**config.mk**
```make
export PLATFORM = asap7
export DESIGN_NAME = ofdmbbp_dac_mux
export DESIGN_NICKNAME = d
export VERILOG_FILES = /design/src/rtl/ofdmbbp_pkg.sv /design/src/rtl/ofdmbbp_sfifo.sv /design/src/rtl/ofdmbbp_dac_mux.sv
export SDC_FILE = /design/constraint.sdc
export NUM_CORES = 1
export LEC_CHECK = 0
export BUFFER_PORTS_ARGS = -buffer_cell BUFx2_ASAP7_75t_R
export CAP_MARGIN = 20
export CORE_ASPECT_RATIO = 1.75
export CORE_MARGIN = 1
export CORE_UTILIZATION = 40
export CORNER = WC
export CTS_CLUSTER_DIAMETER = 30
export DETAILED_ROUTE_END_ITERATION = 6
export RECOVER_POWER = 50
export SYNTH_ARGS = -nofsm -noshare
export SYNTH_HDL_FRONTEND = slang
export SYNTH_SLANG_ARGS = --single-unit
```
**constraint.sdc**
```tcl
# times in ps, capacitances in fF
create_clock -name clk -period 500 [get_ports clk]
set_input_delay 25 -clock clk [delete_from_list [all_inputs] [get_ports clk]]
set_output_delay 25 -clock clk [all_outputs]
set_load 0.5 [all_outputs]
```
**src/rtl/ofdmbbp_pkg.sv**
```systemverilog
// ============================================================================
// Module      : ofdmbbp_pkg
// Description : Shared state encoding and source-select codes for the DAC mux.
// Revision    : 1.0 - initial release
// ============================================================================
`default_nettype none

package ofdmbbp_pkg;

  typedef enum logic [1:0] {
    ST_IDLE    = 2'd0,
    ST_PREFILL = 2'd1,
    ST_RUN     = 2'd2
  } state_t;

  localparam logic [1:0] SRC_DMA  = 2'd0;
  localparam logic [1:0] SRC_BB   = 2'd1;
  localparam logic [1:0] SRC_PAT  = 2'd2;
  localparam logic [1:0] SRC_ZERO = 2'd3;

endpackage

`default_nettype wire

```
**src/rtl/ofdmbbp_sfifo.sv**
```systemverilog
// ============================================================================
// Module      : ofdmbbp_sfifo
// Description : Show-ahead synchronous FIFO with level output and flush.
// Revision    : 1.0 - initial release
// ============================================================================
`default_nettype none

module ofdmbbp_sfifo #(
  parameter int WIDTH = 24,
  parameter int DEPTH = 16
) (
  input  logic                       clk,
  input  logic                       rst,
  input  logic                       flush,
  input  logic                       push,
  input  logic                       pop,
  input  logic [WIDTH-1:0]           wdata,
  output logic [WIDTH-1:0]           rdata,
  output logic                       full,
  output logic [$clog2(DEPTH):0]     level
);

  localparam int AW = $clog2(DEPTH);

  logic [WIDTH-1:0] mem [DEPTH];
  logic [AW-1:0]    wr_ptr;
  logic [AW-1:0]    rd_ptr;
  logic [AW:0]      level_r;
  logic             do_push;
  logic             do_pop;

  assign full    = (level_r == (AW+1)'(DEPTH));
  assign do_push = push && !full;
  assign do_pop  = pop && (level_r != '0);
  assign rdata   = mem[rd_ptr];
  assign level   = level_r;

  // Power-of-two depth lets the pointers wrap by natural overflow.
  always_ff @(posedge clk or posedge rst) begin
    if (rst) begin
      wr_ptr  <= '0;
      rd_ptr  <= '0;
      level_r <= '0;
    end else if (flush) begin
      wr_ptr  <= '0;
      rd_ptr  <= '0;
      level_r <= '0;
    end else begin
      if (do_push) wr_ptr <= wr_ptr + AW'(1);
      if (do_pop)  rd_ptr <= rd_ptr + AW'(1);
      case ({do_push, do_pop})
        2'b10:   level_r <= level_r + (AW+1)'(1);
        2'b01:   level_r <= level_r - (AW+1)'(1);
        default: level_r <= level_r;
      endcase
    end
  end

  always_ff @(posedge clk) begin
    if (do_push && !flush) mem[wr_ptr] <= wdata;
  end

endmodule

`default_nettype wire

```
**src/rtl/ofdmbbp_dac_mux.sv**
```systemverilog
// ============================================================================
// Module      : ofdmbbp_dac_mux
// Description : DAC source mux with prefilled baseband sample FIFO and FSM.
//               Define OFDMBBP_DAC_MUX_PATTERN_EN to include the ramp pattern.
// Revision    : 1.0 - initial release
// ============================================================================
`default_nettype none

module ofdmbbp_dac_mux
  import ofdmbbp_pkg::*;
#(
  parameter int NUM_CH   = 1,
  parameter int BB_WIDTH = 12,
  parameter int DEPTH    = 16,
  parameter int PREFILL  = 8
) (
  input  logic                         clk,
  input  logic                         rst,
  input  logic                         ctl_enable,
  input  logic [1:0]                   ctl_src,
  input  logic                         s_valid,
  output logic                         s_ready,
  input  logic [NUM_CH*BB_WIDTH-1:0]   s_data_i,
  input  logic [NUM_CH*BB_WIDTH-1:0]   s_data_q,
  input  logic                         dac_valid,
  input  logic [NUM_CH*16-1:0]         dma_data_i,
  input  logic [NUM_CH*16-1:0]         dma_data_q,
  input  logic                         dma_dunf,
  output logic [NUM_CH*16-1:0]         dac_data_i,
  output logic [NUM_CH*16-1:0]         dac_data_q,
  output logic                         dac_dunf,
  output logic [$clog2(DEPTH):0]       fifo_level,
  output logic [15:0]                  unf_count,
  output logic [1:0]                   state
);

  localparam int LW  = $clog2(DEPTH) + 1;
  localparam int BBW = NUM_CH * BB_WIDTH;
  localparam int DW  = NUM_CH * 16;

  logic           en_meta;
  logic           en_s;
  state_t         state_r;
  state_t         state_nx;
  logic           flush;
  logic           fifo_full;
  logic           push;
  logic           pop;
  logic           run_strobe;
  logic           underflow;
  logic [2*BBW-1:0] fifo_rdata;
  logic [DW-1:0]  bb_i16;
  logic [DW-1:0]  bb_q16;
  logic [DW-1:0]  nxt_i;
  logic [DW-1:0]  nxt_q;

  always_ff @(posedge clk or posedge rst) begin
    if (rst) begin
      en_meta <= 1'b0;
      en_s    <= 1'b0;
    end else begin
      en_meta <= ctl_enable;
      en_s    <= en_meta;
    end
  end

  always_ff @(posedge clk or posedge rst) begin
    if (rst) state_r <= ST_IDLE;
    else     state_r <= state_nx;
  end

  always_comb begin
    state_nx = state_r;
    case (state_r)
      ST_IDLE:    if (en_s) state_nx = ST_PREFILL;
      ST_PREFILL: if (fifo_level >= LW'(PREFILL)) state_nx = ST_RUN;
      ST_RUN:     state_nx = ST_RUN;
      default:    state_nx = ST_IDLE;
    endcase
    if (!en_s) state_nx = ST_IDLE;
  end

  // Flushing on the transition edge leaves the FIFO empty as IDLE is entered.
  assign flush      = (state_nx == ST_IDLE);
  assign s_ready    = (state_r != ST_IDLE) && en_s && !fifo_full;
  assign push       = s_valid && s_ready;
  assign run_strobe = (state_r == ST_RUN) && dac_valid;
  assign pop        = run_strobe && (fifo_level != '0);
  assign underflow  = run_strobe && (fifo_level == '0);
  assign state      = state_r;

  ofdmbbp_sfifo #(
    .WIDTH (2*BBW),
    .DEPTH (DEPTH)
  ) u_fifo (
    .clk   (clk),
    .rst   (rst),
    .flush (flush),
    .push  (push),
    .pop   (pop),
    .wdata ({s_data_q, s_data_i}),
    .rdata (fifo_rdata),
    .full  (fifo_full),
    .level (fifo_level)
  );

  for (genvar c = 0; c < NUM_CH; c++) begin : g_ch
    assign bb_i16[c*16 +: 16] = 16'(fifo_rdata[c*BB_WIDTH +: BB_WIDTH]) << (16 - BB_WIDTH);
    assign bb_q16[c*16 +: 16] = 16'(fifo_rdata[BBW + c*BB_WIDTH +: BB_WIDTH]) << (16 - BB_WIDTH);
  end

`ifdef OFDMBBP_DAC_MUX_PATTERN_EN
  logic [15:0] pat_r;

  always_ff @(posedge clk or posedge rst) begin
    if (rst)                                 pat_r <= '0;
    else if (dac_valid && ctl_src == SRC_PAT) pat_r <= pat_r + 16'd1;
  end
`endif

  always_comb begin
    nxt_i = '0;
    nxt_q = '0;
    case (ctl_src)
      SRC_DMA: begin
        nxt_i = dma_data_i;
        nxt_q = dma_data_q;
      end
      SRC_BB: begin
        if (pop) begin
          nxt_i = bb_i16;
          nxt_q = bb_q16;
        end
      end
`ifdef OFDMBBP_DAC_MUX_PATTERN_EN
      SRC_PAT: begin
        nxt_i = {NUM_CH{pat_r}};
        nxt_q = {NUM_CH{~pat_r}};
      end
`endif
      default: begin
        nxt_i = '0;
        nxt_q = '0;
      end
    endcase
  end

  always_ff @(posedge clk or posedge rst) begin
    if (rst) begin
      dac_data_i <= '0;
      dac_data_q <= '0;
      dac_dunf   <= 1'b0;
    end else begin
      dac_dunf <= (ctl_src == SRC_DMA) ? dma_dunf : underflow;
      if (dac_valid) begin
        dac_data_i <= nxt_i;
        dac_data_q <= nxt_q;
      end
    end
  end

  always_ff @(posedge clk or posedge rst) begin
    if (rst)
      unf_count <= '0;
    else if (state_r == ST_IDLE && state_nx == ST_PREFILL)
      unf_count <= '0;
    else if (underflow && unf_count != 16'hFFFF)
      unf_count <= unf_count + 16'd1;
  end

endmodule

`default_nettype wire

```
==> results.cfg, run 1 <==
[run_status]
status = finished with violations
failed_checks = slew limit, setup timing

[timing]
fin_crit_sh = 1.00
worst_pin_slew_ps = 332
hold_slack_ps = 7.15
maxSlewHeadroom = -0.0384
maxSlewViolCount = 37
grt_setup_unrepaired = yes
final.min_clock_period_ps = 502
finalHoldViolations = 0
skew_ps = 15.9
clock.fmax_ghz = 1.99
layout_setup_ws_ps = -1.86
finalSetupViolCount = 2

[clock_network]
cts-buffers-inserted = 23
path_clk_slew_ps = 27
cts_sinks = 450
cts_tree = built
cts_htree_levels = 1
root_buffer = BUFx8
clockBufferDepth = 3
clock_latency_ps = 140

[critical_path]
startpoint = state[0]
cp_num_cells = 7
r2r-start = state[0]
crit_chain = AO21x2, AO211x2, BUFx6f, OR5x2, BUFx12f, NAND2x1, OA21x2
start_kind = flop
critPathMaxStageDelay_ps = 105
crit_type = reg -> reg
r2r_end = u_fifo.mem[4][16]
slowest_stage = DFFASRHQNx1
cp.required_ps = 611
r2r_slack_ps = -2
arrival_ps = 613
critPathCaptureType = flop
cpLargestDelayFamily = compound AO/OA/AOI/OAI gates
crit_fanout = 28
r2r_cells = 7
endpoint = u_fifo.mem[4][16]
path_buf_inv = 2

[floorplanning]
rows = 136
top_level_ports = 121
start_util = 0.403
dieWidth_um = 23.1
die_y_um = 38.9
dieArea_um2 = 896
core_um2 = 771

[worst_hold_path]
hp-class = in -> reg

[synthesis]
synth_common_cells = DFFHQNx1 (384), NAND2x1 (339), AO21x1 (294)
synthTopCellsByArea = DFFHQNx1 (36%), NAND2x1 (9.5%), AO21x1 (8.3%), DFFASRHQNx1 (8.1%), NOR2x1 (7.7%)
synth_cell_type_count = 38
ys_async_sr_fraction = 0.147
yosysTopAreaCellShare = 0.360
ys_warn_count = 1
ys_seq_elements = 450
syn_area_um2 = 311
synth_most_common_cell = DFFHQNx1
synth_cells = 2397
seq_area_frac_synth = 0.441
syn_avg_cell_area_um2 = 0.130
yosys_most_used_dff = DFFHQNx1
yosys.area.top_type = DFFHQNx1

[power]
peakVddDrop_uv = 3560
power_switching_uw = 386
p_leak_nw = 4290
power.density_mw_per_mm2 = 4650
clkPwrFrac = 0.350
switching_share = 0.240
p_int_mw = 1.22
share_comb_of_total_power = 0.107
p_seq_frac = 0.543

[placement]
placed_area_um2 = 323
gp_congestion = 0.577
io_buffers = 120
hpwlAfterDp_mm = 4.71
dpl.cell_count = 2775

[global_routing]
grt_overflow = 0
grt_pass1_vias = 19800
grtUsageTotal = 0.0915
grt_max_degree = 63
grt_pass1_wl_mm = 10.7

[detailed_routing]
via_per_inst = 7.20
vias = 21400
dr_wl_m4_um = 486
m3WireLength_mm = 3.72
wire_per_inst_um = 2.37
drc_errors = 0
drt-m2-wl_mm = 2.74
drtAntennaViolNets = 0
finalWirelength_mm = 7.04
drt_iter0_markers = 570
firstDrtPassIters = 4

[final_layout]
antenna_cells = 0
nets = 2754
final_area_um2 = 345
area_delta_synth_final_pct = 11.2
fin_cells = 2977
drive_above_1_share = 0.304

[flow_run]
max_cap_violations = 0
## worst min-delay path by stage
stage	from	endpoint	slack, ps	cells past startpoint
6_report	ctl_src[1]	dac_data_q[6]	7	5
5_1_grt	dma_data_i[10]	dac_data_i[10]	0.8	5
4_1_cts	dma_data_q[13]	dac_data_q[13]	0.1	5
3_5_place_dp	ctl_enable	en_meta	33	1
3_3_place_gp	ctl_enable	en_meta	33	1
2_1_floorplan	ctl_enable	en_meta	6	0
## stage by stage
stage | utilization | total power, mW | setup WS (ps) | TNS (ps)
3_5_place_dp | 0.419 | 1.05 | -6.16 | -6.16
2_1_floorplan | - | 1.02 | -39.6 | -57.4
6_report | 0.448 | 1.61 | -1.86 | -2.51
3_3_place_gp | 0.419 | 1.05 | -3.19 | -3.19
4_1_cts | 0.445 | 1.61 | -6.01 | -6.01
5_1_grt | 0.448 | 1.65 | -10.9 | -95.8
## cell type report
type                       instances  area, um2
multi-input combinational       1487        144
clock inverter                    12       1.24
timing repair buffer             394       33.0
inverter                         266       11.7
sequential                       450        137
fill                            3803        426
tie                               66       2.89
clock buffer                      30       7.98
tap                              272       7.93
## timing repair
| action | 4_1_cts | 5_1_grt |
|---|---|---|
| setup endpoints to repair | 3 | 125 |
| cloned | 0 | 2 |
| pin swaps | 4 | 4 |
| endpoints found under the hold margin | 456 | 3 |
| hold buffers | 149 | 3 |
| setup buffers | 3 | 3 |
## power groups by stage
stage          registers (mW)  clock network (mW)  logic, mW
6_report                0.871               0.562      0.172
5_1_grt                 0.873               0.592      0.182
4_1_cts                 0.872               0.570      0.171
3_5_place_dp            0.897                   0      0.155
3_3_place_gp            0.896                   0      0.154
2_1_floorplan           0.894                   0      0.128
## state kept, by name, indices dropped and copies added (netlist names)
name	cells
u_fifo.wr_ptr	4
u_fifo.rd_ptr	4
dac_data_q	16
u_fifo.mem	384
state	2
en_meta	1
dac_data_i	16
unf_count	16
u_fifo.level	5
dac_dunf	1
en_s	1
## cell families after synthesis
family,count (synthesis),synth area share
other cells,1,0.000141
simple gates,796,0.228
compound gates,679,0.225
flops,450,0.441
buf+inv,459,0.0987
xor+xnor,10,0.00516
fa+ha+maj,2,0.00131
## worst reg2reg max path, stage by stage, from the launching register on
cell and delay (ps):
DFFASRHQNx1 105, AO21x2 55, AO211x2 47, BUFx6f 35
OR5x2 100, BUFx12f 40, NAND2x1 57, OA21x2 36
## layer usage
| layer | vias up | share of wire | GRT usage |
|---|---|---|---|
| M7 | - | 0 | 0 |
| M3 | 919 | 0.53 | 0.204 |
| M5 | 0 | 0.013 | 0.0132 |
| M1 | 8435 | - | - |
| M6 | 0 | 0 | 0 |
| M2 | 12000 | 0.39 | 0.213 |
| M4 | 78 | 0.069 | 0.0100 |
## cells in the final DEF (no fill, tap or decap), types with 17 or more instances in the layout
master / count
DFFHQNx1: 384
NAND2x1: 336
BUFx2: 331
AO21x1: 293
NOR2x1: 275
INVx1: 262
OA211x2: 192
OA21x2: 127
DFFASRHQNx1: 66
TIEHIx1: 66
OR3x1: 56
AND3x1: 52
BUFx6f: 29
AO221x1: 26
OR4x1: 24
BUFx16f: 20
AND2x2: 19
OAI21x1: 17
Power figures use the tool's default switching activity.
==> inputs of run 2 (changes only) <==
--- a/config.mk
+++ b/config.mk
@@ -7,7 +7,7 @@
 export LEC_CHECK = 0
 export BUFFER_PORTS_ARGS = -buffer_cell BUFx2_ASAP7_75t_R
 export CAP_MARGIN = 20
-export CORE_ASPECT_RATIO = 1.75
+export CORE_ASPECT_RATIO = 1.2
 export CORE_MARGIN = 1
 export CORE_UTILIZATION = 40
 export CORNER = WC
==> run 2 against run 1 <==
The flow still finishes with violations (slew limit, setup timing); routed wire length up 7.3%; design area is 1.8% higher; sequential power barely moved; total power grew 7.4%; first-iteration DRC count shrank 8.8%; final cell count is 1.3% higher.
==> results.cfg, run 2 (synthesis gave the netlist of run 1 again) <==
[run_status]
status = finished with violations
failed_checks = slew limit, setup timing

[flow_run]
max_cap_violations = 0

[final_layout]
largest_reg_flops = 384
fin_cells = 3017
drive_above_1_share = 0.313
final_util = 0.458
layout_commonest_cell = DFFHQNx1
area_delta_synth_final_pct = 13.2
antenna_cells = 0
most-common-layout-cells = DFFHQNx1 (384), BUFx2 (343), NAND2x1 (337), AO21x1 (294), NOR2x1 (274)
num-fill-cells = 3777
nets = 2784
top_register = u_fifo.mem

[floorplanning]
rows = 112
core_um2 = 767
dieWidth_um = 27.4
top_level_ports = 121
start_util = 0.405
dieArea_um2 = 892
die_y_um = 32.5

[critical_path]
cpLargestDelayFamily = simple AND/OR/NAND/NOR gates
endpoint = u_fifo.level[3]
start_kind = flop
path_buf_inv = 1
critPathCaptureType = flop
cp.required_ps = 606
startpoint = u_fifo.level[1]
critPathMaxStageDelay_ps = 103
crit_fanout = 4
cp_num_cells = 9
r2r_cells = 9
crit_chain = AND4x2, AO211x2, NAND2x2, FAx1, FAx1, INVx1, OR3x1, AND3x1, OA21x2
r2r_slack_ps = -3
arrival_ps = 609
r2r_end = u_fifo.level[3]
r2r-start = u_fifo.level[1]
slowest_stage = DFFASRHQNx1
path_common_cell = FAx1
crit_type = reg -> reg

[timing]
maxSlewHeadroom = -0.00687
final.min_clock_period_ps = 503
layout_setup_ws_ps = -2.50
skew_ps = 16.4
finalSetupViolCount = 1
finalHoldViolations = 0
maxSlewViolCount = 47
finalSetupTns_ps = -2.50
clock.fmax_ghz = 1.99
grt_setup_unrepaired = yes
fin_crit_sh = 1.01
worst_pin_slew_ps = 322

[clock_network]
clockBufferDepth = 3
cts-buffers-inserted = 25
cts_sinks = 450
clock_latency_ps = 143
root_buffer = BUFx8
cts_htree_levels = 1
cts_tree = built
path_clk_slew_ps = 25

[power]
power.density_mw_per_mm2 = 4910
p_leak_nw = 4450
peakVddDrop_uv = 2490

[global_routing]
grt_max_degree = 62
grt_pass1_vias = 19300
grtUsageTotal = 0.0963
grt_overflow = 0
grt_pass1_wl_mm = 11.0

[detailed_routing]
firstDrtPassIters = 4
wire_per_inst_um = 2.50
vias = 22100
via_per_inst = 7.33
finalWirelength_mm = 7.56
drtAntennaViolNets = 0
drc_errors = 0
drt_iter0_markers = 520

[worst_hold_path]
hp-class = in -> reg
worstHoldStart = s_data_q[6]

[placement]
io_buffers = 120
hpwlAfterDp_mm = 4.94
dpl.cell_count = 2794
gp_congestion = 0.582
run 2: cell types whose count changed in the layout (fill, tap and decap cells not counted), moves of 3 or more:
| cell | delta |
|---|---|
| BUFx24 | +5 |
| BUFx10 | +3 |
| INVx4 | -4 |
| BUFx4f | +14 |
| BUFx2 | +12 |
| INVx2 | -3 |
| BUFx5 | -7 |
| BUFx6f | +9 |
run 2: worst min-delay path, stage by stage:
cell,delay [ps]
BUFx2,24
BUFx2,27
BUFx2,50
AO21x1,42
run 2: metrics by stage:
stage                     area, um2  power, mW  hold WS [ps]  setup WS (ps)
after floorplan                 314       1.02          6.14          -39.6
after global placement          325       1.05          34.9           3.80
after detailed placement        325       1.05          34.8          0.122
after CTS                       349       1.73       0.00139          -3.54
after global routing            352       1.77         0.309          -23.3
final                           352       1.72          4.92          -2.50
run 2: area by class of cell:
class | instances | area [um2] | area share
tie cells | 66 | 2.89 | 0.00821
well taps | 281 | 8.19 | 0.0233
multi-input cells | 1487 | 144 | 0.410
inverters | 266 | 11.7 | 0.0334
repair buffers | 422 | 36.0 | 0.102
clock inverters | 6 | 0.583 | 0.00166
flip-flops and latches | 450 | 137 | 0.390
clock buffers | 39 | 11.2 | 0.0318
run 2: power by group:
part	switching (mW)	leakage (nW)	internal, mW
clock network	0.298	252	0.379
logic	0.0715	2790	0.101
registers	0.0274	1410	0.843
total	0.397	4450	1.32
run 2: what timing repair did:
| item | CTS | global route |
|---|---|---|
| hold buffers | 160 | 8 |
| gates cloned | 1 | 4 |
| endpoints found under the setup margin | 114 | 179 |
| pin swaps | 1 | 3 |
| hold endpoints to repair | 465 | 14 |
| setup buffers | 1 | 4 |
run 2: worst min-delay path by stage:
| stage | end | slack, ps | depth (start not counted) |
|---|---|---|---|
| after CTS | dac_data_i[8] | 0.001 | 4 |
| after detailed placement | en_meta | 35 | 1 |
| after floorplan | en_meta | 6 | 0 |
| after global placement | en_meta | 35 | 1 |
| final | u_fifo.mem[3][18] | 5 | 4 |
| after global routing | u_fifo.mem[11][5] | 0.3 | 4 |
run 2: per-layer routing:
| layer | track usage | up-vias | wire (um) |
|---|---|---|---|
| M7 | 0 | - | 0 |
| M4 | 0.0171 | 98 | 647 |
| M3 | 0.201 | 1172 | 3740 |
| M2 | 0.234 | 12400 | 3030 |
| M5 | 0.0140 | 2 | 138 |
| M6 | 0 | 0 | 0 |
| M1 | - | 8496 | - |
==> inputs of run 3 (changes only) <==
--- a/config.mk
+++ b/config.mk
@@ -16,4 +16,6 @@
 export RECOVER_POWER = 50
 export SYNTH_ARGS = -nofsm -noshare
 export SYNTH_HDL_FRONTEND = slang
+export SYNTH_HIERARCHICAL = 1
+export SYNTH_MINIMUM_KEEP_SIZE = 0
 export SYNTH_SLANG_ARGS = --single-unit
==> run 3 against run 2 <==
The flow still finishes with violations (slew limit, setup timing); combinational power increased by 3%; maximum frequency down 24%; non-clock buffer count is 126 higher; sequential share of layout area is 3.2 points lower; sequential power down 0.8%; design area rose by 8.9%; worst hold slack worse by 3.2 ps; synthesized cell count up 0.38%; register-to-register slack worse by 160 ps; via count is 5.3% higher; sequential cell count unchanged.
==> results.cfg, run 3 <==
[run_status]
status = finished with violations
failed_checks = slew limit, setup timing

[timing]
finalSetupTns_ps = -35564
maxSlewHeadroom = -0.268
final.min_clock_period_ps = 665
grt_setup_unrepaired = yes
maxSlewViolCount = 32
finalSetupViolCount = 420
finalHoldViolations = 0
fin_crit_sh = 1.33
worst_pin_slew_ps = 406
layout_setup_ws_ps = -165
hold_slack_ps = 1.72
clock.fmax_ghz = 1.50
skew_ps = 17.8

[final_layout]
final_util = 0.492
largest_reg_flops = 384
antenna_cells = 0
most-common-layout-cells = DFFHQNx1 (384), BUFx2 (361), NOR2x1 (300), INVx1 (264), NAND2x1 (230)
top_register = u_fifo/mem
drive_above_1_share = 0.397
layout_commonest_cell = DFFHQNx1
area_delta_synth_final_pct = 22.3
nets = 2909

[critical_path]
endpoint = u_fifo/level[3]
slowest_stage = DFFASRHQNx1
r2r-start = u_fifo/level[0]
crit_fanout = 3
cp_num_cells = 13
critPathCaptureType = flop
r2r_end = u_fifo/level[3]
start_kind = flop
cpLargestDelayFamily = simple AND/OR/NAND/NOR gates
path_buf_inv = 2
critPathMaxStageDelay_ps = 90
r2r_slack_ps = -165
crit_type = reg -> reg
r2r_cells = 13
arrival_ps = 775
startpoint = u_fifo/level[0]
cp.required_ps = 610
crit_chain = AND4x2, AND2x4, INVx2, OA211x2, AND2x4, INVx5, AOI21x1, OR3x1, FAx1, FAx1, OA211x2, OR3x1, AOI21x1

[global_routing]
grt_pass1_wl_mm = 11.5
grtUsageTotal = 0.0994
grt_pass1_vias = 20200
grt_max_degree = 38
grt_overflow = 0

[synthesis]
synth_most_common_cell = DFFHQNx1
yosysTopAreaCellShare = 0.358
ys_async_sr_fraction = 0.147
syn_avg_cell_area_um2 = 0.130
yosys_most_used_dff = DFFHQNx1
synth_cell_type_count = 42
synthTopCellsByArea = DFFHQNx1 (36%), NOR2x1 (9.8%), DFFASRHQNx1 (8.0%), OA211x2 (7.4%), NAND2x1 (7.0%)
ys_seq_elements = 450
ys_warn_count = 33
yosys.area.top_type = DFFHQNx1
syn_area_um2 = 313
seq_area_frac_synth = 0.438
synth_common_cells = DFFHQNx1 (384), NOR2x1 (351), INVx1 (268)
synth_cells = 2406

[clock_network]
cts_sinks = 450
cts-buffers-inserted = 26
cts_tree = built
path_clk_slew_ps = 25
root_buffer = BUFx8
clockBufferDepth = 3
clock_latency_ps = 146
cts_htree_levels = 1

[flow_run]
max_cap_violations = 0

[detailed_routing]
drt_iter0_markers = 633
drc_errors = 0
drtAntennaViolNets = 0
via_per_inst = 7.40
finalWirelength_mm = 8.41
drt-m2-wl_mm = 3.33
firstDrtPassIters = 4
vias = 23300
dr_wl_m4_um = 692
wire_per_inst_um = 2.67
m3WireLength_mm = 4.25

[power]
power.density_mw_per_mm2 = 4490
peakVddDrop_uv = 2470
p_leak_nw = 5790
finalPower_mw = 1.72

[worst_hold_path]
hp-class = in -> reg

[floorplanning]
top_level_ports = 121
dieArea_um2 = 899
start_util = 0.403
die_y_um = 32.6
core_um2 = 778
rows = 113
dieWidth_um = 27.5

[placement]
hpwlAfterDp_mm = 4.77
gp_congestion = 0.565
io_buffers = 120
==> run 3: cells by family (layout without fill, tap and decap cells) <==
| family | Yosys count | after routing | synth area share |
|---|---|---|---|
| and+or+nand+nor | 771 | 774 | 0.222 |
| AOI/OAI and AO/OA | 692 | 692 | 0.233 |
| buffers and inverters | 476 | 866 | 0.0987 |
| DFF | 450 | 450 | 0.438 |
| xor gates and xnor gates | 13 | 13 | 0.00680 |
| adders and majority gates | 2 | 2 | 0.00130 |
| other | 2 | 66 | 0.000279 |
==> run 3: power breakdown <==
group	internal [mW]	switching, mW	total [mW]
sequential	0.841	0.0225	0.865
clock	0.367	0.306	0.673
combinational	0.0975	0.0805	0.182
total	1.31	0.409	1.72
==> run 3: layer usage <==
| metal | track usage | up-vias | share of wire |
|---|---|---|---|
| M3 | 0.212 | 1341 | 0.51 |
| M6 | 0 | 0 | 0 |
| M1 | - | 8785 | - |
| M4 | 0.0117 | 95 | 0.082 |
| M7 | 0 | - | 0 |
| M5 | 0.0114 | 0 | 0.016 |
| M2 | 0.245 | 13100 | 0.40 |
==> run 3: metrics by stage <==
| stage | cells | setup WS [ps] | area, um2 |
|---|---|---|---|
| 2_1_floorplan | 2470 | -286 | 323 |
| 3_3_place_gp | 2819 | -155 | 332 |
| 3_5_place_dp | 2819 | -170 | 332 |
| 4_1_cts | 3081 | -161 | 367 |
| 5_1_grt | 3146 | -172 | 383 |
| 6_report | 3146 | -165 | 383 |
==> run 3: repair_timing <==
action,4_1_cts,5_1_grt
pin swaps,5,7
hold endpoints to repair,462,5
setup buffers,16,29
cloned,27,38
setup endpoints to repair,428,433
hold buffers,171,2
resized for setup,160,181
==> run 3: final cells by class <==
class                   count  area [um2]
multi-input cells        1481         151
repair buffers            548        60.1
clock buffers              40        10.8
tie cells                  66        2.89
well taps                 283        8.25
fillers                  3685         395
clock inverters             8        1.01
inverters                 270        11.9
flip-flops and latches    450         137
==> run 3: worst min-delay path by stage <==
stage / startpoint / cells past startpoint / end
after global placement: ctl_enable / 1 / en_meta
after CTS: s_data_q[11] / 4 / u_fifo/mem[9][23]
final: s_data_q[11] / 5 / u_fifo/mem[1][23]
after detailed placement: ctl_enable / 1 / en_meta
after global routing: s_data_i[2] / 5 / u_fifo/mem[1][2]
after floorplan: ctl_enable / 0 / en_meta
==> run 3: worst reg2reg max path, delay by kind of cell (launching register included) <==
kind / cells / stage delay (ps)
adders and majority gates: 2 / 121
AOI/OAI and AO/OA: 4 / 164
buffers and inverters: 2 / 20
DFF: 1 / 90
and+or+nand+nor: 5 / 234
